## src/rtl/ll_node_alloc.sv

```systemverilog
// Free-node allocator: free bitmap, lowest-free isolation, registered alloc candidate.
// Latency: candidate valid two edges after reset release and one edge after each handshake.
// Backpressure: a held candidate waits for alloc_req_i; requests without alloc_rdy_o are ignored.
module ll_node_alloc #(
   parameter int NUM_NODES = 16,
   localparam int IDX_W = $clog2(NUM_NODES),
   localparam int CNT_W = $clog2(NUM_NODES + 1)
) (
   input  logic             clk,
   input  logic             rst,
   input  logic             alloc_req_i,
   output logic             alloc_rdy_o,
   output logic [IDX_W-1:0] alloc_idx_o,
   input  logic             free_vld_i,
   input  logic [IDX_W-1:0] free_idx_i,
   output logic [CNT_W-1:0] free_cnt_o,
   output logic             empty_o,
   output logic             err_dbl_free_o
);

   // INIT: first edge after reset; REFILL: pick a candidate from the map;
   // HOLD: candidate presented; DRY: no candidate because the map is empty.
   typedef enum logic [1:0] {
      S_INIT   = 2'd0,
      S_REFILL = 2'd1,
      S_HOLD   = 2'd2,
      S_DRY    = 2'd3
   } state_e;

   state_e               state_q, state_d;
   logic [NUM_NODES-1:0] free_map_q, free_map_d;
   logic [IDX_W-1:0]     cand_q, cand_d;
   logic                 rdy_q, rdy_d;
   logic [CNT_W-1:0]     cnt_q, cnt_d;
   logic                 err_q, err_d;

   logic [NUM_NODES-1:0] iso;
   logic                 iso_found;
   logic [IDX_W-1:0]     pos;
   logic                 map_nonempty;
   logic                 hs;
   logic [IDX_W-1:0]     cand_bit;
   logic [IDX_W-1:0]     free_bit;
   logic                 free_ok;
   logic                 dbl_free;

   // Node p lives at bit NUM_NODES-1-p; with NUM_NODES a power of two that is ~p.
   assign cand_bit = ~cand_q;
   assign free_bit = ~free_idx_i;

   assign map_nonempty = |free_map_q;
   assign hs           = (state_q == S_HOLD) && alloc_req_i;
   assign free_ok      = free_vld_i && !free_map_q[free_bit];
   assign dbl_free     = free_vld_i &&  free_map_q[free_bit];

   // Keep only the highest set bit of the map, i.e. the lowest free node index.
   always_comb begin
      iso       = '0;
      iso_found = 1'b0;
      for (int b = NUM_NODES - 1; b >= 0; b--) begin
         if (free_map_q[b] && !iso_found) begin
            iso[b]    = 1'b1;
            iso_found = 1'b1;
         end
      end
   end

   // Encode the one-hot vector back to a node index (MSB encodes index 0).
   always_comb begin
      pos = '0;
      for (int b = 0; b < NUM_NODES; b++) begin
         if (iso[b]) begin
            pos = pos | IDX_W'(NUM_NODES - 1 - b);
         end
      end
   end

   // Next-state and datapath decisions, all taken from pre-edge register values.
   always_comb begin
      state_d    = state_q;
      free_map_d = free_map_q;
      cand_d     = cand_q;
      rdy_d      = rdy_q;
      cnt_d      = cnt_q;
      err_d      = dbl_free;

      unique case (state_q)
         S_INIT: begin
            state_d = S_REFILL;
         end
         S_REFILL, S_DRY: begin
            if (map_nonempty) begin
               state_d = S_HOLD;
               cand_d  = pos;
               rdy_d   = 1'b1;
            end else begin
               state_d = S_DRY;
            end
         end
         S_HOLD: begin
            if (alloc_req_i) begin
               // The candidate stays marked free until it is actually taken.
               state_d              = S_REFILL;
               rdy_d                = 1'b0;
               free_map_d[cand_bit] = 1'b0;
            end
         end
         default: begin
            state_d = S_INIT;
            rdy_d   = 1'b0;
         end
      endcase

      // A valid free can never hit the candidate (it is free), so it never
      // collides with the bit cleared by a same-edge handshake.
      if (free_ok) begin
         free_map_d[free_bit] = 1'b1;
      end

      unique case ({free_ok, hs})
         2'b10:   cnt_d = cnt_q + CNT_W'(1);
         2'b01:   cnt_d = cnt_q - CNT_W'(1);
         default: cnt_d = cnt_q;
      endcase
   end

   // State register; reset discards every allocation and any held candidate.
   always_ff @(posedge clk or posedge rst) begin
      if (rst) begin
         state_q <= S_INIT;
      end else begin
         state_q <= state_d;
      end
   end

   // Bitmap, candidate, counter and error flag registers.
   always_ff @(posedge clk or posedge rst) begin
      if (rst) begin
         free_map_q <= '1;
         cand_q     <= '0;
         rdy_q      <= 1'b0;
         cnt_q      <= CNT_W'(NUM_NODES);
         err_q      <= 1'b0;
      end else begin
         free_map_q <= free_map_d;
         cand_q     <= cand_d;
         rdy_q      <= rdy_d;
         cnt_q      <= cnt_d;
         err_q      <= err_d;
      end
   end

   assign alloc_rdy_o    = rdy_q;
   assign alloc_idx_o    = cand_q;
   assign free_cnt_o     = cnt_q;
   assign empty_o        = (cnt_q == '0);
   assign err_dbl_free_o = err_q;

   // The counter is a cached popcount of the map and can never exceed the slot count.
   a_cnt_matches_map: assert property (@(posedge clk) disable iff (rst)
      (cnt_q == CNT_W'($countones(free_map_q))) && (cnt_q <= CNT_W'(NUM_NODES)));

   // A presented candidate is always still marked free.
   a_cand_is_free: assert property (@(posedge clk) disable iff (rst)
      (state_q != S_HOLD) || free_map_q[cand_bit]);

   // The ready flag is exactly the HOLD state.
   a_rdy_is_hold: assert property (@(posedge clk) disable iff (rst)
      rdy_q == (state_q == S_HOLD));

endmodule
```

## config.mk

```make
export PLATFORM = ihp-sg13g2
export DESIGN_NAME = ll_node_alloc
export DESIGN_NICKNAME = d
export VERILOG_FILES = /design/src/rtl/ll_node_alloc.sv
export SDC_FILE = /design/constraint.sdc
export NUM_CORES = 1
export LEC_CHECK = 0
export BUFFER_PORTS_ARGS = -buffer_cell sg13g2_buf_2
export CORE_MARGIN = 35
export CORE_UTILIZATION = 62
export CTS_BUF_LIST = sg13g2_buf_8 sg13g2_buf_16
export DETAILED_ROUTE_END_ITERATION = 16
export GPL_ROUTABILITY_DRIVEN = 0
export PLACE_DENSITY_LB_ADDON = 0.2
export SLEW_MARGIN = 10
export SYNTH_ARGS = -nofsm -noshare
export SYNTH_HDL_FRONTEND = slang
export SYNTH_SLANG_ARGS = --single-unit
```

## constraint.sdc

```tcl
create_clock -name clk -period 2.9 [get_ports clk]
set_input_delay 0.145 -clock clk [delete_from_list [all_inputs] [get_ports clk]]
set_output_delay 0.145 -clock clk [all_outputs]
set_load 0.02 [all_outputs]
```

## ihp-sg13g2_excerpts/config.mk

```make
# Excerpt of ihp-sg13g2/config.mk
# A value set with ?= is a default, which the design's own settings replace.
export DONT_USE_CELLS += \
sg13g2_lgcp_1 \
sg13g2_sighold \
sg13g2_slgcp_1 \
sg13g2_dfrbp_2
export IO_PLACER_V ?= Metal2
export IO_PLACER_H ?= Metal3
export MIN_ROUTING_LAYER    ?= Metal2
export MAX_ROUTING_LAYER    ?= Metal5
```

## ihp-sg13g2_excerpts/tech.lef

```lef
# Excerpt of ihp-sg13g2/lef/sg13g2_tech.lef
LAYER Metal2
  TYPE ROUTING ;
  DIRECTION VERTICAL ;
  PITCH 0.48 ;
  WIDTH 0.20 ;
END Metal2
LAYER Metal3
  TYPE ROUTING ;
  DIRECTION HORIZONTAL ;
  PITCH 0.42 ;
  WIDTH 0.20 ;
END Metal3
LAYER Metal4
  TYPE ROUTING ;
  DIRECTION VERTICAL ;
  PITCH 0.48 ;
  WIDTH 0.20 ;
END Metal4
LAYER Metal5
  TYPE ROUTING ;
  DIRECTION HORIZONTAL ;
  PITCH 0.42 ;
  WIDTH 0.20 ;
END Metal5
# Excerpt of ihp-sg13g2/lef/sg13g2_stdcell.lef
SITE CoreSite
  CLASS CORE ;
  SIZE 0.48 BY 3.78 ;
END CoreSite
```

## ihp-sg13g2_excerpts/setRC.tcl

```tcl
# Excerpt of ihp-sg13g2/setRC.tcl
# kohm/um and pF/um, for estimates until the routed wires are extracted.
set_layer_rc -layer Metal2 -resistance 2.53519E-03 -capacitance 1.69121E-04
set_layer_rc -layer Metal3 -resistance 1.54329E-03 -capacitance 1.82832E-04
set_layer_rc -layer Metal4 -resistance 6.31424E-04 -capacitance 1.66454E-04
set_layer_rc -layer Metal5 -resistance 6.84051E-04 -capacitance 8.57431E-05
set_wire_rc -signal -resistance 2.07259E-03 -capacitance 1.73072E-04
set_wire_rc -clock -resistance 2.48603E-03 -capacitance 1.44812E-04
```

## ihp-sg13g2_excerpts/cells.lib

```liberty
/* Excerpt of the cell library that the flow read, with its values unchanged. Cells: for some kinds
   of gate, the type with the most total area after synthesis of run 1. Some cells of the worst
   setup path after layout of run 1 are included. Some of that path's arcs have their delay table,
   in full. Of an arc's conditions, only those that set its delay on the path are kept. Everything
   else is left out. */
/* ihp-sg13g2/lib/sg13g2_stdcell_typ_1p20V_25C.lib */
library (sg13g2_stdcell_typ_1p20V_25C) {
  delay_model : table_lookup;
  capacitive_load_unit (1,pf);
  leakage_power_unit : "1pW";
  time_unit : "1ns";
  voltage_unit : "1V";
  nom_temperature : 25;
  nom_voltage : 1.2;
  operating_conditions (sg13g2_stdcell_typ_1p20V_25C) {
    process : 1;
    temperature : 25;
    voltage : 1.2;
  }
  lu_table_template (TIMING_DELAY_7x7ds1) {
    variable_1 : input_net_transition;
    variable_2 : total_output_net_capacitance;
  }
  cell (sg13g2_a21oi_1) {
    area : 9.072;
    cell_leakage_power : 114.477;
    pin (Y) {
      direction : "output";
      function : "!((A1*A2)+B1)";
      max_capacitance : 0.3;
    }
    pin (A1) {
      direction : "input";
      capacitance : 0.00301392;
      rise_capacitance : 0.00298592;
      fall_capacitance : 0.00304192;
    }
    pin (A2) {
      direction : "input";
      capacitance : 0.00304949;
      rise_capacitance : 0.00309582;
      fall_capacitance : 0.00300316;
    }
    pin (B1) {
      direction : "input";
      capacitance : 0.00287829;
      rise_capacitance : 0.0029488;
      fall_capacitance : 0.00280779;
    }
  }
  cell (sg13g2_and2_1) {
    area : 9.072;
    cell_leakage_power : 137.61;
    pin (X) {
      direction : "output";
      function : "(A*B)";
      max_capacitance : 0.3;
    }
    pin (A) {
      direction : "input";
      capacitance : 0.00254256;
      rise_capacitance : 0.00254437;
      fall_capacitance : 0.00254074;
    }
    pin (B) {
      direction : "input";
      capacitance : 0.00253612;
      rise_capacitance : 0.0025895;
      fall_capacitance : 0.00248274;
    }
  }
  cell (sg13g2_dfrbpq_1) {
    area : 48.9888;
    cell_leakage_power : 510.516;
    pin (Q) {
      direction : "output";
      function : "IQ";
      max_capacitance : 0.3;
    }
    pin (CLK) {
      direction : "input";
      capacitance : 0.00276968;
      rise_capacitance : 0.00296935;
      fall_capacitance : 0.00253673;
    }
    pin (D) {
      direction : "input";
      capacitance : 0.00141962;
      rise_capacitance : 0.00140953;
      fall_capacitance : 0.00142972;
    }
    pin (RESET_B) {
      direction : "input";
      capacitance : 0.00508666;
      rise_capacitance : 0.00509659;
      fall_capacitance : 0.00507838;
    }
    ff (IQ,IQN) {
      clear : "RESET_B'";
      clocked_on : "CLK";
      next_state : "D";
    }
  }
  cell (sg13g2_mux2_1) {
    area : 18.144;
    cell_leakage_power : 246.339;
    pin (X) {
      direction : "output";
      function : "(!S*A0)+(S*A1)";
      max_capacitance : 0.3;
    }
    pin (A0) {
      direction : "input";
      capacitance : 0.00278055;
      rise_capacitance : 0.00282301;
      fall_capacitance : 0.00273808;
    }
    pin (A1) {
      direction : "input";
      capacitance : 0.00288461;
      rise_capacitance : 0.0029269;
      fall_capacitance : 0.00284232;
    }
    pin (S) {
      direction : "input";
      capacitance : 0.00505031;
      rise_capacitance : 0.00509659;
      fall_capacitance : 0.00500403;
    }
  }
  cell (sg13g2_mux4_1) {
    area : 38.1024;
    pin (X) {
      direction : "output";
      function : "(A0*(!S0*!S1))+(A1*(S0*!S1))+(A2*(!S0*S1))+(A3*(S0*S1))";
      max_capacitance : 0.3;
      timing () {
        related_pin : "S0";
        timing_sense : negative_unate;
        timing_type : combinational;
        when : "(A2 * !A3 * S1)";
        cell_fall (TIMING_DELAY_7x7ds1) {
          index_1 ("0.0186, 0.0966, 0.174, 0.3294, 0.6408, 1.263, 2.5074");
          index_2 ("0.001, 0.0234, 0.039, 0.0648, 0.108, 0.18, 0.3");
          values ( \
            "0.194835, 0.275779, 0.316005, 0.376246, 0.473544, 0.633285, 0.898353", \
            "0.234428, 0.315231, 0.355565, 0.416041, 0.513167, 0.672991, 0.938279", \
            "0.259685, 0.3404, 0.380296, 0.440952, 0.538142, 0.697789, 0.963171", \
            "0.296848, 0.377372, 0.417106, 0.477745, 0.574825, 0.734406, 0.999884", \
            "0.352369, 0.433161, 0.472763, 0.533236, 0.630368, 0.789764, 1.05485", \
            "0.432988, 0.514317, 0.554269, 0.61458, 0.711835, 0.871289, 1.13639", \
            "0.545097, 0.628162, 0.66899, 0.729649, 0.827378, 0.987331, 1.25271" \
          );
        }
      }
    }
    pin (A0) {
      direction : "input";
      capacitance : 0.0027824;
      rise_capacitance : 0.00282588;
      fall_capacitance : 0.00273892;
    }
    pin (A1) {
      direction : "input";
      capacitance : 0.00275974;
      rise_capacitance : 0.00280055;
      fall_capacitance : 0.00271894;
    }
    pin (A2) {
      direction : "input";
      capacitance : 0.00278105;
      rise_capacitance : 0.0028228;
      fall_capacitance : 0.0027393;
    }
    pin (A3) {
      direction : "input";
      capacitance : 0.00284281;
      rise_capacitance : 0.00288339;
      fall_capacitance : 0.00280222;
    }
    pin (S0) {
      direction : "input";
      capacitance : 0.00824878;
      rise_capacitance : 0.00983066;
      fall_capacitance : 0.0066669;
    }
    pin (S1) {
      direction : "input";
      capacitance : 0.00501805;
      rise_capacitance : 0.0050733;
      fall_capacitance : 0.0049628;
    }
  }
  cell (sg13g2_nand2_1) {
    area : 7.2576;
    cell_leakage_power : 81.2456;
    pin (Y) {
      direction : "output";
      function : "!(A*B)";
      max_capacitance : 0.3;
    }
    pin (A) {
      direction : "input";
      capacitance : 0.00288593;
      rise_capacitance : 0.00292764;
      fall_capacitance : 0.00284422;
    }
    pin (B) {
      direction : "input";
      capacitance : 0.00297812;
      rise_capacitance : 0.00309603;
      fall_capacitance : 0.0028602;
    }
  }
  cell (sg13g2_nand3_1) {
    area : 9.072;
    pin (Y) {
      direction : "output";
      function : "!(A*B*C)";
      max_capacitance : 0.3;
      timing () {
        related_pin : "C";
        timing_sense : negative_unate;
        timing_type : combinational;
        cell_fall (TIMING_DELAY_7x7ds1) {
          index_1 ("0.0186, 0.0966, 0.174, 0.3294, 0.6408, 1.263, 2.5074");
          index_2 ("0.001, 0.0234, 0.039, 0.0648, 0.108, 0.18, 0.3");
          values ( \
            "0.0571511, 0.192513, 0.285443, 0.439264, 0.696317, 1.12471, 1.839", \
            "0.0828929, 0.223763, 0.317191, 0.471129, 0.728545, 1.15743, 1.87152", \
            "0.099889, 0.250183, 0.344842, 0.499122, 0.756678, 1.18554, 1.8998", \
            "0.123249, 0.295429, 0.395541, 0.55316, 0.811579, 1.24064, 1.95658", \
            "0.153729, 0.37037, 0.482429, 0.65214, 0.919915, 1.35218, 2.06685", \
            "0.191117, 0.4857, 0.621321, 0.817591, 1.11162, 1.56554, 2.29138", \
            "0.248953, 0.650458, 0.832689, 1.07665, 1.42319, 1.93123, 2.70611" \
          );
        }
      }
    }
    pin (A) {
      direction : "input";
      capacitance : 0.00287977;
      rise_capacitance : 0.00291574;
      fall_capacitance : 0.0028438;
    }
    pin (B) {
      direction : "input";
      capacitance : 0.00300949;
      rise_capacitance : 0.00311491;
      fall_capacitance : 0.00290407;
    }
    pin (C) {
      direction : "input";
      capacitance : 0.00297917;
      rise_capacitance : 0.00310025;
      fall_capacitance : 0.00285809;
    }
  }
  cell (sg13g2_xor2_1) {
    area : 14.5152;
    pin (X) {
      direction : "output";
      function : "(A^B)";
      max_capacitance : 0.3;
      timing () {
        related_pin : "B";
        timing_sense : positive_unate;
        timing_type : combinational;
        when : "!A";
        cell_rise (TIMING_DELAY_7x7ds1) {
          index_1 ("0.0186, 0.0966, 0.174, 0.3294, 0.6408, 1.263, 2.5074");
          index_2 ("0.001, 0.0234, 0.039, 0.0648, 0.108, 0.18, 0.3");
          values ( \
            "0.0748588, 0.203347, 0.292217, 0.440351, 0.688996, 1.10486, 1.79748", \
            "0.106176, 0.236836, 0.326459, 0.474968, 0.723575, 1.1395, 1.83238", \
            "0.127468, 0.258204, 0.347816, 0.496313, 0.745252, 1.16054, 1.85355", \
            "0.158904, 0.289961, 0.379787, 0.528071, 0.776976, 1.1926, 1.8856", \
            "0.203132, 0.33678, 0.426962, 0.574869, 0.823816, 1.23898, 1.93141", \
            "0.26273, 0.40308, 0.493507, 0.641577, 0.890709, 1.30495, 1.99694", \
            "0.338786, 0.497061, 0.586137, 0.734581, 0.983348, 1.39776, 2.08997" \
          );
        }
      }
    }
    pin (A) {
      direction : "input";
      capacitance : 0.00574527;
      rise_capacitance : 0.00581365;
      fall_capacitance : 0.00567688;
    }
    pin (B) {
      direction : "input";
      capacitance : 0.00513561;
      rise_capacitance : 0.00521677;
      fall_capacitance : 0.00505445;
    }
  }
}
```

---- Word level (Yosys, flattened, before mapping) ----
Index checks and enable logic that the tools add are counted.
Widths: inputs -> output; s select.
word-level totals
  register bits after elaboration ......... 29
  output and inout port bits .............. 12
  word-level logic and storage cells ...... 129
  input bits .............................. 8
cells by class
  $lt $le $gt $ge ......................... 4
  reduce and logical (&&, ||, !) cells .... 44
  eq/ne operators ......................... 7
  muxes and demuxes ....................... 61
  bitwise operators ....................... 5
  add/sub/neg operators ................... 2
operators by type and width
  kind                 number
  $mux 16              3
  $mux 1               37
  $mux 4               8
  $logic_and 1x1->1    20
  $and 16x16->16       1
  $logic_not 1->1      16
  $not 16->16          1
  $or 16x16->16        1
  $reduce_or 16->1     1
  $mux 3               4
  $lt 4x5->1 const B   2
  $pmux 5 s2           1
  $demux 1 s4          2
  $ge 4x1->1 const B   2
  $not 4->4            2
  $eq 2x2->1 const B   3
  $mux 2               3
  $pmux 2 s3           1
  $add 5x1->5 const B  1
  $logic_not 5->1      1
  $sub 5x1->5 const B  1
  $bmux 1 s4           1
  $eq 2x1->1 const B   2
  $ne 2x2->1 const B   2
  other kinds (6)      7

---- Depth between registers and ports, before layout ----
Gate-level depths: netlist of run 1.
  depth after elaboration ................. 61
  gate-level depth with buffers ........... 8
  gate-level depth less buffers ........... 6

---- Worst setup path after synthesis of run 1 ----
OpenSTA, ideal clock, no wires.
  path type ............................... input to register
  start ................................... input port free_idx_i[1]
  end ..................................... register cnt_q[1], in the netlist free_cnt_o[1]
  required time ........................... 2.774 ns
  cell stages on the path ................. 8
  arrival time ............................ 1.052 ns
  setup time .............................. 0.126 ns
  path slack .............................. 1.722 ns
  buffers on the path ..................... 2
  cells stage by stage .................... buf_16 > mux2_1 > mux4_1 > a22oi_1 > buf_4 > nand3_1 > o21ai_1 > xor2_1
between the ends
  longest elaborated chain between the ends .. 7
  elaborated cells on any way between the ends .. 9
  those cells by class .................... eq/ne (2); mux (3); bitwise (1); reduce/logical (3)
RTL lines
  element                                                 line  text
  start, declared                                         15    input logic [IDX_W-1:0] free_idx_i,
  $not 4->4 (*)                                           49    assign free_bit = ~free_idx_i;
  $bmux 1 s4 (*)                                          53    assign free_ok = free_vld_i && !free_map_q[free_bit];
  $mux 1 (implied by the code) (*)                        53
  $logic_not 1->1 (*)                                     53
  $logic_and 1x1->1 (*)                                   53
  $eq 2x1->1 / $eq 2x2->1 (equally long branches)         120   unique case ({free_ok, hs})
  $pmux 5 s2 / $reduce_bool 2->1 (equally long branches)  -
  end signal, assigned                                    142   cnt_q <= CNT_W'(NUM_NODES);
  end signal, assigned                                    148   cnt_q <= cnt_d;
  end, declared                                           34    logic [CNT_W-1:0] cnt_q, cnt_d;
Every way passes the cells marked *; elsewhere a longest branch is shown, timed or not. The select of a mux whose other input is x is not followed.
A chain may end at the register's enable or synchronous reset.

---- Worst setup path after layout of run 1 ----
Same ends and word-level chain as after synthesis.

---- Use of the excerpt's cells after synthesis of run 1 ----
instances and area
  cell              number  total area (sq um)
  dfrbpq_1          29      1420.7
  a21oi_1           30      272.2
  mux2_1            7       127.0
  mux4_1            3       114.3
  nand2_1           13      94.3
  and2_1            10      90.7
  nand3_1           5       45.4
  xor2_1            1       14.5
  other types (16)  71      716.3
  all cells         169     2895.4

---- Slew, load and delay along the final worst setup path of run 1 ----
With extracted wires. A load is pins plus wire; the timer also models wire resistance, so a delay can differ from the table's value at that load.
start of the path
  path type ............................... input to register
  input arrival ........................... 0.1450 ns
arc by arc
  cell     arc      edge in and out  input wire delay (ns)  input slew (ns)  load (pF)  cell delay (ns)
  buf_2    A -> X   rise -> rise     0.0001                 0.0001           0.0160     0.0700
  buf_1    A -> X   rise -> rise     0.0001                 0.0421           0.0487     0.1958
  mux4_1   S0 -> X  rise -> fall     0.0006                 0.2030           0.0102     0.2997
  mux2_1   A0 -> X  fall -> fall     0.0001                 0.0611           0.0086     0.1397
  a22oi_1  B1 -> Y  fall -> rise     0.0001                 0.0498           0.0330     0.2585
  nand3_1  C -> Y   rise -> fall     0.0008                 0.3017           0.0042     0.1434
  o21ai_1  A2 -> Y  fall -> rise     0.0000                 0.0851           0.0058     0.1185
  xor2_1   B -> X   rise -> rise     0.0000                 0.0985           0.0017     0.1106
end of the path
  arrival time ............................ 1.4831 ns
  required time ........................... 2.9402 ns
  path slack .............................. 1.4570 ns

==> metrics.md, run 1 <==
| Metric | Value |
|---|---|
| FMAX | just under 0.7 GHz |
| Mapped cell area | between 2000 and 3000 um2 |
| Post-DR vias/cell | 7.03 |
| Initial Util | 0.661 |
| CP max stage cell | mux4_1 |
| Final worst-path cycle share | 0.498 |
| Skew-Pair Late Insertion Delay | 0.16 ns |
| Mux contribution to synthesized area | 0.0833 |
| WP depth | 8 |
| Slew Viols, Final | 0 |
| Crit path max fanout | 8 |
| Crit-path cells | buf_2 > buf_1 > mux4_1 > mux2_1 > a22oi_1 > nand3_1 > o21ai_1 > xor2_1 |
| Yosys cell types | 24 |
| Sequential area share after synthesis | 0.491 |
| Routed length on Metal3 | 2260 um |
| I/O pin cnt | 20 |
| Internal cell power | 0.00122 W |
| Total congestion overflow | 0 |
| Worst path top cell family by delay | multiplexers |
| Req. time, crit path | between 2 and 3 ns |
| PnR worst setup slack | 1.46 ns |
| Max rail drop VDD | 12.8 mV |
| Syn-to-layout area delta | 13.0% |
| Flops & latches, synth | 29 |
| Vias in the first global route | 1360 |
| Yosys warns | 1 |
| XOR/XNOR share of the synthesized area | 0.0301 |
| Max-fanout violation count | 0 |
| Clock network power share | 0.200 |
| Endpoints failing setup | 0 |
| GRT Util Overall | 0.0390 |
| Hold Vio Cnt, Final | 0 |
| Rel. slew slack | 0.867 |
| NumNets Final | 210 |
| Number of antenna-violating nets in the routed design | 0 |
| Post-CTS setup buffer count | 0 |
| Wire per inst | 26.7 um |
| WHS Path Cells | 2 |
| Average size of a mapped cell | 17.1 um2 |
| Fraction of layout instances using a drive strength above 1 | 0.138 |
| Max-cap check violation count | 0 |
| Worst Path Class, Setup | in2reg |
| Setup tns final | 0 ns |
| Core area | 4380 um2 |
| Final HPWL DP | 4330 um |
| Total die area | approximately 19000 um2 |
| Final wirelength | 5420 um |
| Initial antenna violation count | 0 |
| Reg2reg path depth | 6 |
| DRC viols | 0 |
| Simple-gate share of the synthesized area | 0.189 |
| Worst min path class | in2reg |
| Port bufs | 19 |
| Num CTS Buffers | 9 |
| H-tree level count | 3 |
| Flop2flop setup slack | 1.57 ns |
| Worst Path Arrival | 1.48 ns |
| Sink Count | 29 |
| Setup crit start kind | input pin |
| Static leakage | 92.9 nW |
| Fill count | 182 |
| DR vias | 1428 |
| Root Buffer | buf_8 |
| Compound-gate portion of the synthesized area | 0.160 |
| Die Wd | 138 um |
| Place WS | 1.30 ns |
| Die height | 138 um |
| Global-route wire length before repair | 8580 um |
| Largest family of logic cells by synthesized area | simple AND/OR/NAND/NOR gates |
| Largest net degree at the start of global routing | 9 |
| Post-synthesis net count | 177 |
| Tightest Pin Transition | approximately 0.33 ns |
| CP endpoint kind | register |
| Combinational share of power | 0.254 |
| Tmin final | between 1 and 1.5 ns |
| Outcome | finished, final reports clean |
| Sw frac | 0.292 |
| Initial DRC Count | slightly below 90 |
| Clk buf depth | 2 |
| Syn Inst Count | 169 |
| Pre-Repair DR Iteration Count | 4 |
| Worst-path clk slew | approximately 0.020 ns |
| Largest stage delay on the critical path | ~0.3 ns |
| Skew final | 0.00387 ns |
| Pwr Density | around 520 nW/um2 |
| Min Hold Slack | between 0.1 and 0.15 ns |
| P_sw | 0.000500 W |
| Wire length on Metal4 | 369 um |
| Tapcells | 0 |
| Seq pwr share | 0.546 |
| Post-CTS Hold Fix Bufs | 0 |
| Util after Layout | 0.747 |
| Resize count post-CTS | 0 |
| WL Metal2 | 2790 um |
| Row count | 17 |
| Worst Path Buf+Inv | 2 |
| TritonCTS clock tree | built |
| RSZ-0062 raised after global routing | no |
| Diode count | 0 |
[worst paths after layout]
kind | startpoint | end
setup reg to reg | free_map_q[2] | free_cnt_o[1]
hold / removal | free_vld_i | err_dbl_free_o
hold reg to reg | alloc_rdy_o | alloc_rdy_o
min in group asynchronous | rst | alloc_idx_o[2]
max in group asynchronous | rst | free_map_q[14]
setup / recovery | free_idx_i[1] | free_cnt_o[1]
[routing by layer]
layer,vias up,global-route usage,part of all wire
Metal4,0,0,0.068
Metal1,698,-,-
Metal5,-,0,0
Metal3,71,0.0583,0.42
Metal2,659,0.102,0.51
[registers in the layout (all words and copies together) (netlist names)]
register and count:
err_dbl_free_o 1, alloc_rdy_o 1, free_cnt_o 5, alloc_idx_o 4, state_q 2, free_map_q 16
[layout by cell type, fill, tap and decap left out, types with 2 or more instances in the layout]
cell,count
xnor2_1,5
buf_8,9
nand3b_1,2
inv_1,17
buf_1,5
nor2b_1,6
nand3_1,5
buf_2,19
dfrbpq_1,29
a22oi_1,9
nand2_1,13
nor3_1,3
o21ai_1,9
a21oi_1,30
nor2_1,5
nand2b_1,2
and3_1,5
nor4_1,2
nand4_1,5
mux4_1,3
mux2_1,7
and2_1,10
[cells in the mapped netlist]
master / count / share of area
a21oi_1: 30 / 0.094
dfrbpq_1: 29 / 0.49
inv_1: 14 / 0.026
nand2_1: 13 / 0.033
and2_1: 10 / 0.031
a22oi_1: 9 / 0.034
o21ai_1: 9 / 0.028
mux2_1: 7 / 0.044
nor2b_1: 6 / 0.019
and3_1: 5 / 0.022
nand3_1: 5 / 0.016
nand4_1: 5 / 0.019
nor2_1: 5 / 0.013
xnor2_1: 5 / 0.025
mux4_1: 3 / 0.039
nor3_1: 3 / 0.0094
nand2b_1: 2 / 0.0063
nand3b_1: 2 / 0.0088
nor4_1: 2 / 0.0075
a21o_1: 1 / 0.0044
and4_1: 1 / 0.0050
buf_16: 1 / 0.016
buf_4: 1 / 0.0050
xor2_1: 1 / 0.0050
[area by class of cell]
class / instances / area [um2] / share of cell area
clock inverters: 3 / 16.3 / 0.00499
clock buffers: 9 / 212 / 0.0649
repair buffers: 24 / 209 / 0.0637
flip-flops and latches: 29 / 1420 / 0.434
inverters: 14 / 76.2 / 0.0233
multi-input cells: 124 / 1340 / 0.409
[power by group through the flow]
| stage | clock [W] | sequential [W] | combinational (W) |
|---|---|---|---|
| 2_1_floorplan | 0 | 0.000933 | 0.000276 |
| 3_5_place_dp | 0 | 0.000942 | 0.000432 |
| 6_report | 0.000343 | 0.000937 | 0.000436 |
| 4_1_cts | 0.000348 | 0.000936 | 0.000438 |
| 3_3_place_gp | 0 | 0.000936 | 0.000422 |
| 5_1_grt | 0.000364 | 0.000960 | 0.000480 |
[cells by family after synthesis]
logic type | after synthesis
AOI/OAI and AO/OA | 49
xor gates and xnor gates | 6
and+or+nand+nor | 59
muxes | 10
buffers and inverters | 16
DFF | 29
[per-stage QoR]
stage	cell area, um2	total power, W	cells
after global routing	3270	0.00180	203
after CTS	3270	0.00172	203
final	3270	0.00172	203
after detailed placement	3040	0.00137	191
after global placement	3040	0.00136	191
after floorplan	2900	0.00121	169
(Power assumes the default switching activity.)
==> run 2, diff against run 1 <==
Settings changed: ABC_AREA from default to 1, CORE_UTILIZATION 62 to 58.
Clock period 2.9 ns to 1.4 ns, I/O delays scaled along.
==> run 2 against run 1 <==
Compared with the run above:
- combinational power increased by 120%
- cell area increased by 12%
- non-clock buffer count increased by 8
- routed wire length increased by 18%
- critical endpoint is now free_cnt_o[3]
- worst hold slack got worse by 0.064 ns
- sequential cell count unchanged
- register-to-register slack got worse by 1.4 ns
- clock power increased by 110%
- largest cell class is now multi-input gates
- via count increased by 19%
- clock-buffer cell count unchanged
- sequential share of layout area decreased by 4.5 points
- final cell count increased by 40%
- largest power group unchanged
==> metrics.md, run 2 <==
| Metric | Value |
|---|---|
| Total congestion overflow | 0 (unchanged) |
| P_sw | 0.00102 W (was 0.000500 W) |
| TritonCTS clock tree | built (unchanged) |
| Crit path max fanout | 5 (was 8) |
| Post-DR vias/cell | 6.00 (was 7.03) |
| Mapped cell area | 3170 um2 (was 2900 um2) |
| Final worst-path cycle share | 0.906 |
| Final wirelength | 6390 um (was 5420 um) |
| Top cells by count, synth | nor2_1 (49), inv_1 (37), nand2_1 (32), dfrbpq_1 (29), a21oi_1 (20) (was a21oi_1 (30), dfrbpq_1 (29), inv_1 (14), nand2_1 (13), and2_1 (10)) |
| Worst min path class | in2reg (unchanged) |
| Die Wd | 144 um (was 138 um) |
| Vias in the first global route | 1622 (was 1360) |
| Pwr Density | 937 nW/um2 (was 524 nW/um2) |
| Setup crit start kind | register (was input pin) |
| Sink Count | 29 (unchanged) |
| Yosys cell types | 24 (unchanged) |
| Post-synth top area cell | dfrbpq_1 (unchanged) |
| Routed length on Metal3 | 2730 um (was 2260 um) |
| Row count | 18 (was 17) |
| Post-Layout Cell Count | 284 (was 203) |
| Mux contribution to synthesized area | 0 (was 0.0833) |
| Port bufs | 19 (unchanged) |
| Worst-path clk slew | 0.03 ns (was 0.02 ns) |
| RSZ-0062 raised after global routing | no (unchanged) |
| Compound-gate portion of the synthesized area | 0.134 (was 0.160) |
| Most used DFF post-synth | dfrbpq_1 (unchanged) |
| Skew-Pair Late Insertion Delay | 0.16 ns (about the same) |
| GRT Util Overall | 0.0447 (was 0.0390) |
| Max rail drop VDD | 10.7 mV (was 12.8 mV) |
| Syn Inst Count | 241 (was 169) |
| Global-route wire length before repair | 10300 um (was 8580 um) |
| FF-to-FF Start | free_map_q[12] (was free_map_q[2]) |
| Flops & latches, synth | 29 (unchanged) |
| NumNets Final | 291 (was 210) |
| Core area | 5000 um2 (was 4380 um2) |
| Average size of a mapped cell | 13.1 um2 (was 17.1 um2) |
| Internal cell power | 0.00242 W (was 0.00122 W) |
| Largest net degree at the start of global routing | 9 (unchanged) |
| Initial DRC Count | 135 (was 87) |
| FMAX | 0.789 GHz |
| Root Buffer | buf_8 (unchanged) |
| Final HPWL DP | 5130 um (was 4330 um) |
| Hold Vio Cnt, Final | 0 (unchanged) |
| CP Capture Point | free_cnt_o[3] (was free_cnt_o[1]) |
| Sequential area share after synthesis | 0.449 (was 0.491) |
| Flop2flop setup slack | 0.13 ns (was 1.57 ns) |
| Synth top area share | 0.449 (was 0.491) |
| Most frequent cell after synthesis | nor2_1 (was a21oi_1) |
| Reg-to-Reg End | free_cnt_o[3] (was free_cnt_o[1]) |
| I/O pin cnt | 20 (unchanged) |
| Tightest Pin Transition | 0.366 ns (was 0.335 ns) |
| Reg2reg path depth | 13 (was 6) |
| Pre-Repair DR Iteration Count | 4 (unchanged) |
| Initial Util | 0.634 (was 0.661) |
| GR Util Metal3 | 0.0688 (was 0.0583) |
| Slew Viols, Final | 0 (unchanged) |
| Seq pwr share | 0.512 (was 0.546) |
| Yosys warns | 1 (unchanged) |
| DR vias | 1703 (was 1428) |
| Largest Register | free_map_q (unchanged) |
| Clock network power share | 0.210 (was 0.200) |
| Num CTS Buffers | 9 (unchanged) |
| Tapcells | 0 (unchanged) |
| Tmin final | 1.27 ns |
| Rel. slew slack | 0.854 (was 0.867) |
| Static leakage | 104 nW (was 92.9 nW) |
| Largest family of logic cells by synthesized area | simple AND/OR/NAND/NOR gates (unchanged) |
| Die height | 144 um (was 138 um) |
| Worst Path Class, Setup | reg2reg (was in2reg) |
| Worst Setup SP | free_map_q[12] (was free_idx_i[1]) |
| Max FFs per register | 16 (unchanged) |
| Syn-to-layout area delta | 15.8% (was 13.0%) |
| Post-synthesis net count | 249 (was 177) |
| Fraction of layout instances using a drive strength above 1 | 0.173 (was 0.138) |
| Req. time, crit path | 1.44 ns (was 2.94 ns) |
| Total die area | 20700 um2 (was 19100 um2) |
| Outcome | finished, final reports clean (unchanged) |
| Global-route layer with the greatest usage | Metal2 (unchanged) |
| Endpoints failing setup | 0 (unchanged) |
| Clk buf depth | 2 (unchanged) |
| Setup tns final | 0 ns (unchanged) |
| Leading cell type in the layout, fill and taps excluded | nor2_1 (was a21oi_1) |
| CP endpoint kind | register (unchanged) |
| Skew final | 0.00209 ns (was 0.00387 ns) |
| Combinational share of power | 0.278 (was 0.254) |
| DRC viols | 0 (unchanged) |
| Simple-gate share of the synthesized area | 0.322 (was 0.189) |
| GRT Metal2 Usage | 0.115 (was 0.102) |
| Area contributors post-synth | dfrbpq_1 (45%), nor2_1 (11%), nand2_1 (7.3%), inv_1 (6.4%), a21oi_1 (5.7%) (was dfrbpq_1 (49%), a21oi_1 (9.4%), mux2_1 (4.4%), mux4_1 (3.9%), a22oi_1 (3.4%)) |
| Sw frac | 0.297 (was 0.292) |
| DP Cell Count | 271 (was 191) |
| Commonest non-fill, non-tap cells in the layout | nor2_1 (49), inv_1 (40), nand2_1 (32) (was a21oi_1 (30), dfrbpq_1 (29), buf_2 (19)) |
| Metal4 capacity usage during global routing | 0 (unchanged) |
| WL Metal2 | 3280 um (was 2790 um) |
| Max-fanout violation count | 0 (unchanged) |
| Worst Path Arrival | 1.31 ns (was 1.48 ns) |
| Initial antenna violation count | 0 (unchanged) |
| Diode count | 0 (unchanged) |
| Number of antenna-violating nets in the routed design | 0 (unchanged) |
| Wire per inst | 22.5 um (was 26.7 um) |
| H-tree level count | 3 (unchanged) |
| Max-cap check violation count | 0 (unchanged) |
| XOR/XNOR share of the synthesized area | 0.0229 (was 0.0301) |
| Wire length on Metal4 | 377 um (was 369 um) |
[run 2: cell types whose count changed in the layout (fill, tap and decap cells not counted), moves of 4 or more]
| cell | before | now |
|---|---|---|
| a21oi_1 | 30 | 20 |
| nor2_1 | 5 | 49 |
| buf_1 | 5 | 12 |
| mux2_1 | 7 | 0 |
| and3_1 | 5 | 1 |
| nand4_1 | 5 | 0 |
| nand2_1 | 13 | 32 |
| nor3_1 | 3 | 18 |
| inv_1 | 17 | 40 |
| nand2_2 | 0 | 11 |
| and2_1 | 10 | 0 |
[run 2: worst max-delay path: stages (launching register included)]
cell and delay [ns]:
dfrbpq_1 0.21, nor2_1 0.06, nor2_1 0.06, nand2_1 0.07
nand2_1 0.05, nand2_2 0.06, nor2_2 0.08, nand2_2 0.07
nand2_2 0.06, nand2_1 0.09, a21oi_2 0.11, nor2_1 0.05
nor2_1 0.08, xnor2_1 0.10
[run 2: how the worst min path moves through the flow]
stage | slack [ns] | startpoint | cells after the start | endpoint
floorplan | 0.15 | alloc_req_i | 1 | state_q[1]
global placement | 0.23 | alloc_req_i | 2 | state_q[1]
detailed placement | 0.25 | alloc_req_i | 2 | state_q[1]
CTS | 0.08 | alloc_req_i | 2 | state_q[1]
global route | 0.08 | free_vld_i | 2 | err_dbl_free_o
finish | 0.08 | alloc_req_i | 2 | state_q[1]
[run 2: final cells by class]
class	count	area, um2
Clock buffer	9	212
Clock inverter	3	16.3
Sequential cell	29	1420
Fill cell	243	1330
Multi-Input combinational cell	172	1520
Timing Repair Buffer	32	274
Inverter	39	223
[run 2: metrics by stage]
step           hold WS [ns]  cell area, um2  total power, W  utilization  worst slack, ns
2_1_floorplan         0.151            3170         0.00236            -            0.273
3_3_place_gp          0.234            3430         0.00269        0.686           0.0812
4_1_cts              0.0781            3650         0.00344        0.731            0.123
5_1_grt              0.0762            3670         0.00363        0.733           0.0105
6_report             0.0834            3670         0.00344        0.733            0.132
3_5_place_dp          0.251            3430         0.00271        0.686           0.0462
[run 2: kinds of logic (layout without fill, tap and decap cells)]
group,after synthesis,in the layout
AND/OR/NAND/NOR,124,124
XOR/XNOR,5,5
AO/OA/AOI/OAI,43,43
flip-flops,29,29
buffers and inverters,40,83
[run 2: routing by layer]
layer	vias up	part of all wire
Metal3	76	0.43
Metal1	888	-
Metal4	0	0.059
Metal2	739	0.51
Metal5	-	0
[run 2: power by group through the flow]
stage	clock (W)	sequential, W	combinational (W)
2_1_floorplan	0	0.00177	0.000587
5_1_grt	0.000768	0.00179	0.00107
3_5_place_dp	0	0.00176	0.000948
6_report	0.000722	0.00176	0.000956
4_1_cts	0.000733	0.00175	0.000956
3_3_place_gp	0	0.00176	0.000936
[run 2: repair_timing]
item	4_1_cts	5_1_grt
setup buffers	0	1
hold buffers	0	0
endpoints found under the setup margin	0	2
gates resized for setup	0	2
==> run 3, diff against run 2 <==
Settings changed: CELL_PAD_IN_SITES_DETAIL_PLACEMENT from default to 0, CELL_PAD_IN_SITES_GLOBAL_PLACEMENT from default to 1, CORE_UTILIZATION 58 to 45.
==> run 3 against run 2 <==
Compared with the run above:
- register-to-register slack barely moved
- critical endpoint unchanged
- largest power group unchanged
- global-route usage fell by 0.50 points
- via count fell by 1.8%
- cell area rose by 1.4%
==> metrics.md, run 3 (synthesized netlist as in run 2, its figures left out) <==
| Metric | Value |
|---|---|
| Outcome | finished, final reports clean (unchanged) |
| Number of antenna-violating nets in the routed design | 0 (unchanged) |
| Clk buf depth | 2 (unchanged) |
| Syn-to-layout area delta | 17.4% (was 15.8%) |
| Worst min path class | in2reg (unchanged) |
| Commonest non-fill, non-tap cells in the layout | nor2_1 (49), inv_1 (40), nand2_1 (32) (unchanged) |
| Max rail drop VDD | 6.12 mV (was 10.7 mV) |
| Row count | 21 (was 18) |
| Max FFs per register | 16 (unchanged) |
| Final wirelength | 6810 um (was 6390 um) |
| Endpoints failing setup | 0 (unchanged) |
| Sink Count | 29 (unchanged) |
| PnR worst setup slack | 0.128 ns (was 0.132 ns) |
| I/O pin cnt | 20 (unchanged) |
| Worst Path Class, Setup | reg2reg (unchanged) |
| Tapcells | 0 (unchanged) |
| Crit path max fanout | 5 (unchanged) |
| Pwr Density | 932 nW/um2 (was 937 nW/um2) |
| Overall power | 0.00346 W (was 0.00344 W) |
| CP endpoint kind | register (unchanged) |
| Largest Register | free_map_q (unchanged) |
| Internal cell power | 0.00243 W (was 0.00242 W) |
| DR vias | 1672 (was 1703) |
| Die height | 154 um (was 144 um) |
| Total die area | 23700 um2 (was 20700 um2) |
| Flop2flop setup slack | 0.13 ns (about the same) |
| Place WS | 0.0444 ns (was 0.0462 ns) |
| Final HPWL DP | 5450 um (was 5130 um) |
| Global-route wire length before repair | 10600 um (was 10300 um) |
| Fraction of layout instances using a drive strength above 1 | 0.169 (was 0.173) |
| Initial Util | 0.478 (was 0.634) |
| Worst-path clk slew | 0.02 ns (was 0.03 ns) |
| Final worst-path cycle share | 0.909 (was 0.906) |
| Post-DR vias/cell | 5.77 (was 6.00) |
| Req. time, crit path | 1.44 ns (about the same) |
| GRT Util Overall | 0.0398 (was 0.0447) |
| Tightest Pin Transition | 0.366 ns (about the same) |
| Seq pwr share | 0.503 (was 0.512) |
| Hold Vio Cnt, Final | 0 (unchanged) |
| NumNets Final | 297 (was 291) |
| Slew Viols, Final | 0 (unchanged) |
| Initial DRC Count | 94 (was 135) |
| FMAX | 0.786 GHz (was 0.789 GHz) |
| Clock network power share | 0.210 (about the same) |
| RSZ-0062 raised after global routing | yes (was no) |
| Core area | 6630 um2 (was 5000 um2) |
| Combinational share of power | 0.287 (was 0.278) |
| Static leakage | 198 nW (was 104 nW) |
| Num CTS Buffers | 9 (unchanged) |
| Max-cap check violation count | 0 (unchanged) |
| Util after Layout | 0.561 (was 0.733) |
| Diode count | 0 (unchanged) |
| Vias in the first global route | 1679 (was 1622) |
| TritonCTS clock tree | built (unchanged) |
| Tmin final | 1.27 ns (about the same) |
| Setup crit start kind | register (unchanged) |
| Worst Path Arrival | 1.32 ns (was 1.31 ns) |
| Total congestion overflow | 0 (unchanged) |
| P_sw | 0.00103 W (was 0.00102 W) |
| Root Buffer | buf_8 (unchanged) |
| Die Wd | 154 um (was 144 um) |
| Largest net degree at the start of global routing | 9 (unchanged) |
| Skew-Pair Late Insertion Delay | 0.17 ns (was 0.16 ns) |
| H-tree level count | 3 (unchanged) |
| Initial antenna violation count | 0 (unchanged) |
| Wire per inst | 23.5 um (was 22.5 um) |
| Post-CTS Hold Fix Bufs | 0 (unchanged) |
| Leading cell type in the layout, fill and taps excluded | nor2_1 (unchanged) |
| Port bufs | 19 (unchanged) |
| Skew final | 0.00450 ns (was 0.00209 ns) |
| Max-fanout violation count | 0 (unchanged) |
| Sw frac | 0.299 (was 0.297) |
| Pre-Repair DR Iteration Count | 4 (unchanged) |
| Rel. slew slack | 0.854 (about the same) |
| DRC viols | 0 (unchanged) |
-- run 3: cell count changes in the layout (fill, tap and decap cells not counted), sizes merged --
| cell | before | now |
|---|---|---|
| buf | 41 | 47 |
-- run 3: what timing repair did --
| action | 4_1_cts | 5_1_grt |
|---|---|---|
| resized for setup | 0 | 1 |
| setup buffers | 0 | 2 |
| setup endpoints to repair | 0 | 2 |
-- run 3: per-stage QoR --
step | TNS [ns] | hold WS (ns) | instance area, um2 | instances
2_1_floorplan | 0 | 0.151 | 3170 | 241
3_3_place_gp | 0 | 0.233 | 3470 | 276
4_1_cts | 0 | 0.0458 | 3700 | 288
6_report | 0 | 0.0533 | 3720 | 290
3_5_place_dp | 0 | 0.227 | 3470 | 276
5_1_grt | -0.00164 | 0.0495 | 3720 | 290
-- run 3: worst paths after layout --
| check | start | to | cells past startpoint |
|---|---|---|---|
| setup reg to reg | free_map_q[10] | free_cnt_o[3] | 13 |
| hold reg to reg | alloc_rdy_o | alloc_rdy_o | 2 |
| min in group asynchronous | rst | free_cnt_o[4] | 2 |
| setup / recovery | free_map_q[10] | free_cnt_o[3] | 13 |
| max in group asynchronous | rst | free_cnt_o[1] | 4 |
| hold / removal | alloc_req_i | state_q[1] | 2 |
-- run 3: per-layer routing --
metal	wire (um)	vias up	track usage
Metal1	-	901	-
Metal2	3550	739	0.0978
Metal3	3020	32	0.0647
Metal4	238	0	0
Metal5	0	-	0
-- run 3: power by group through the flow --
stage | Clock (W) | Sequential (W) | Combinational, W
after floorplan | 0 | 0.00177 | 0.000587
after global placement | 0 | 0.00175 | 0.000997
after detailed placement | 0 | 0.00175 | 0.000988
after CTS | 0.000740 | 0.00174 | 0.000996
after global routing | 0.000774 | 0.00177 | 0.00111
final | 0.000729 | 0.00174 | 0.000994
-- run 3: worst max-delay path: stages, from the launching register on --
cell      delay [ns]
dfrbpq_1        0.21
nor3_1          0.06
nor2_1          0.06
nand2_1         0.06
nand2_1         0.05
nand2_2         0.05
nor2_2          0.07
nand2_2         0.08
nand2_2         0.07
nand2_1         0.08
a21oi_2         0.11
nor2_1          0.05
nor2_1          0.08
xnor2_1         0.10
-- run 3: layout make-up --
cell class | instances | area, um2
Inverter | 39 | 223
Multi-Input combinational cell | 172 | 1520
Clock buffer | 9 | 212
Timing Repair Buffer | 38 | 328
Clock inverter | 3 | 16.3
Fill cell | 396 | 2910
Sequential cell | 29 | 1420
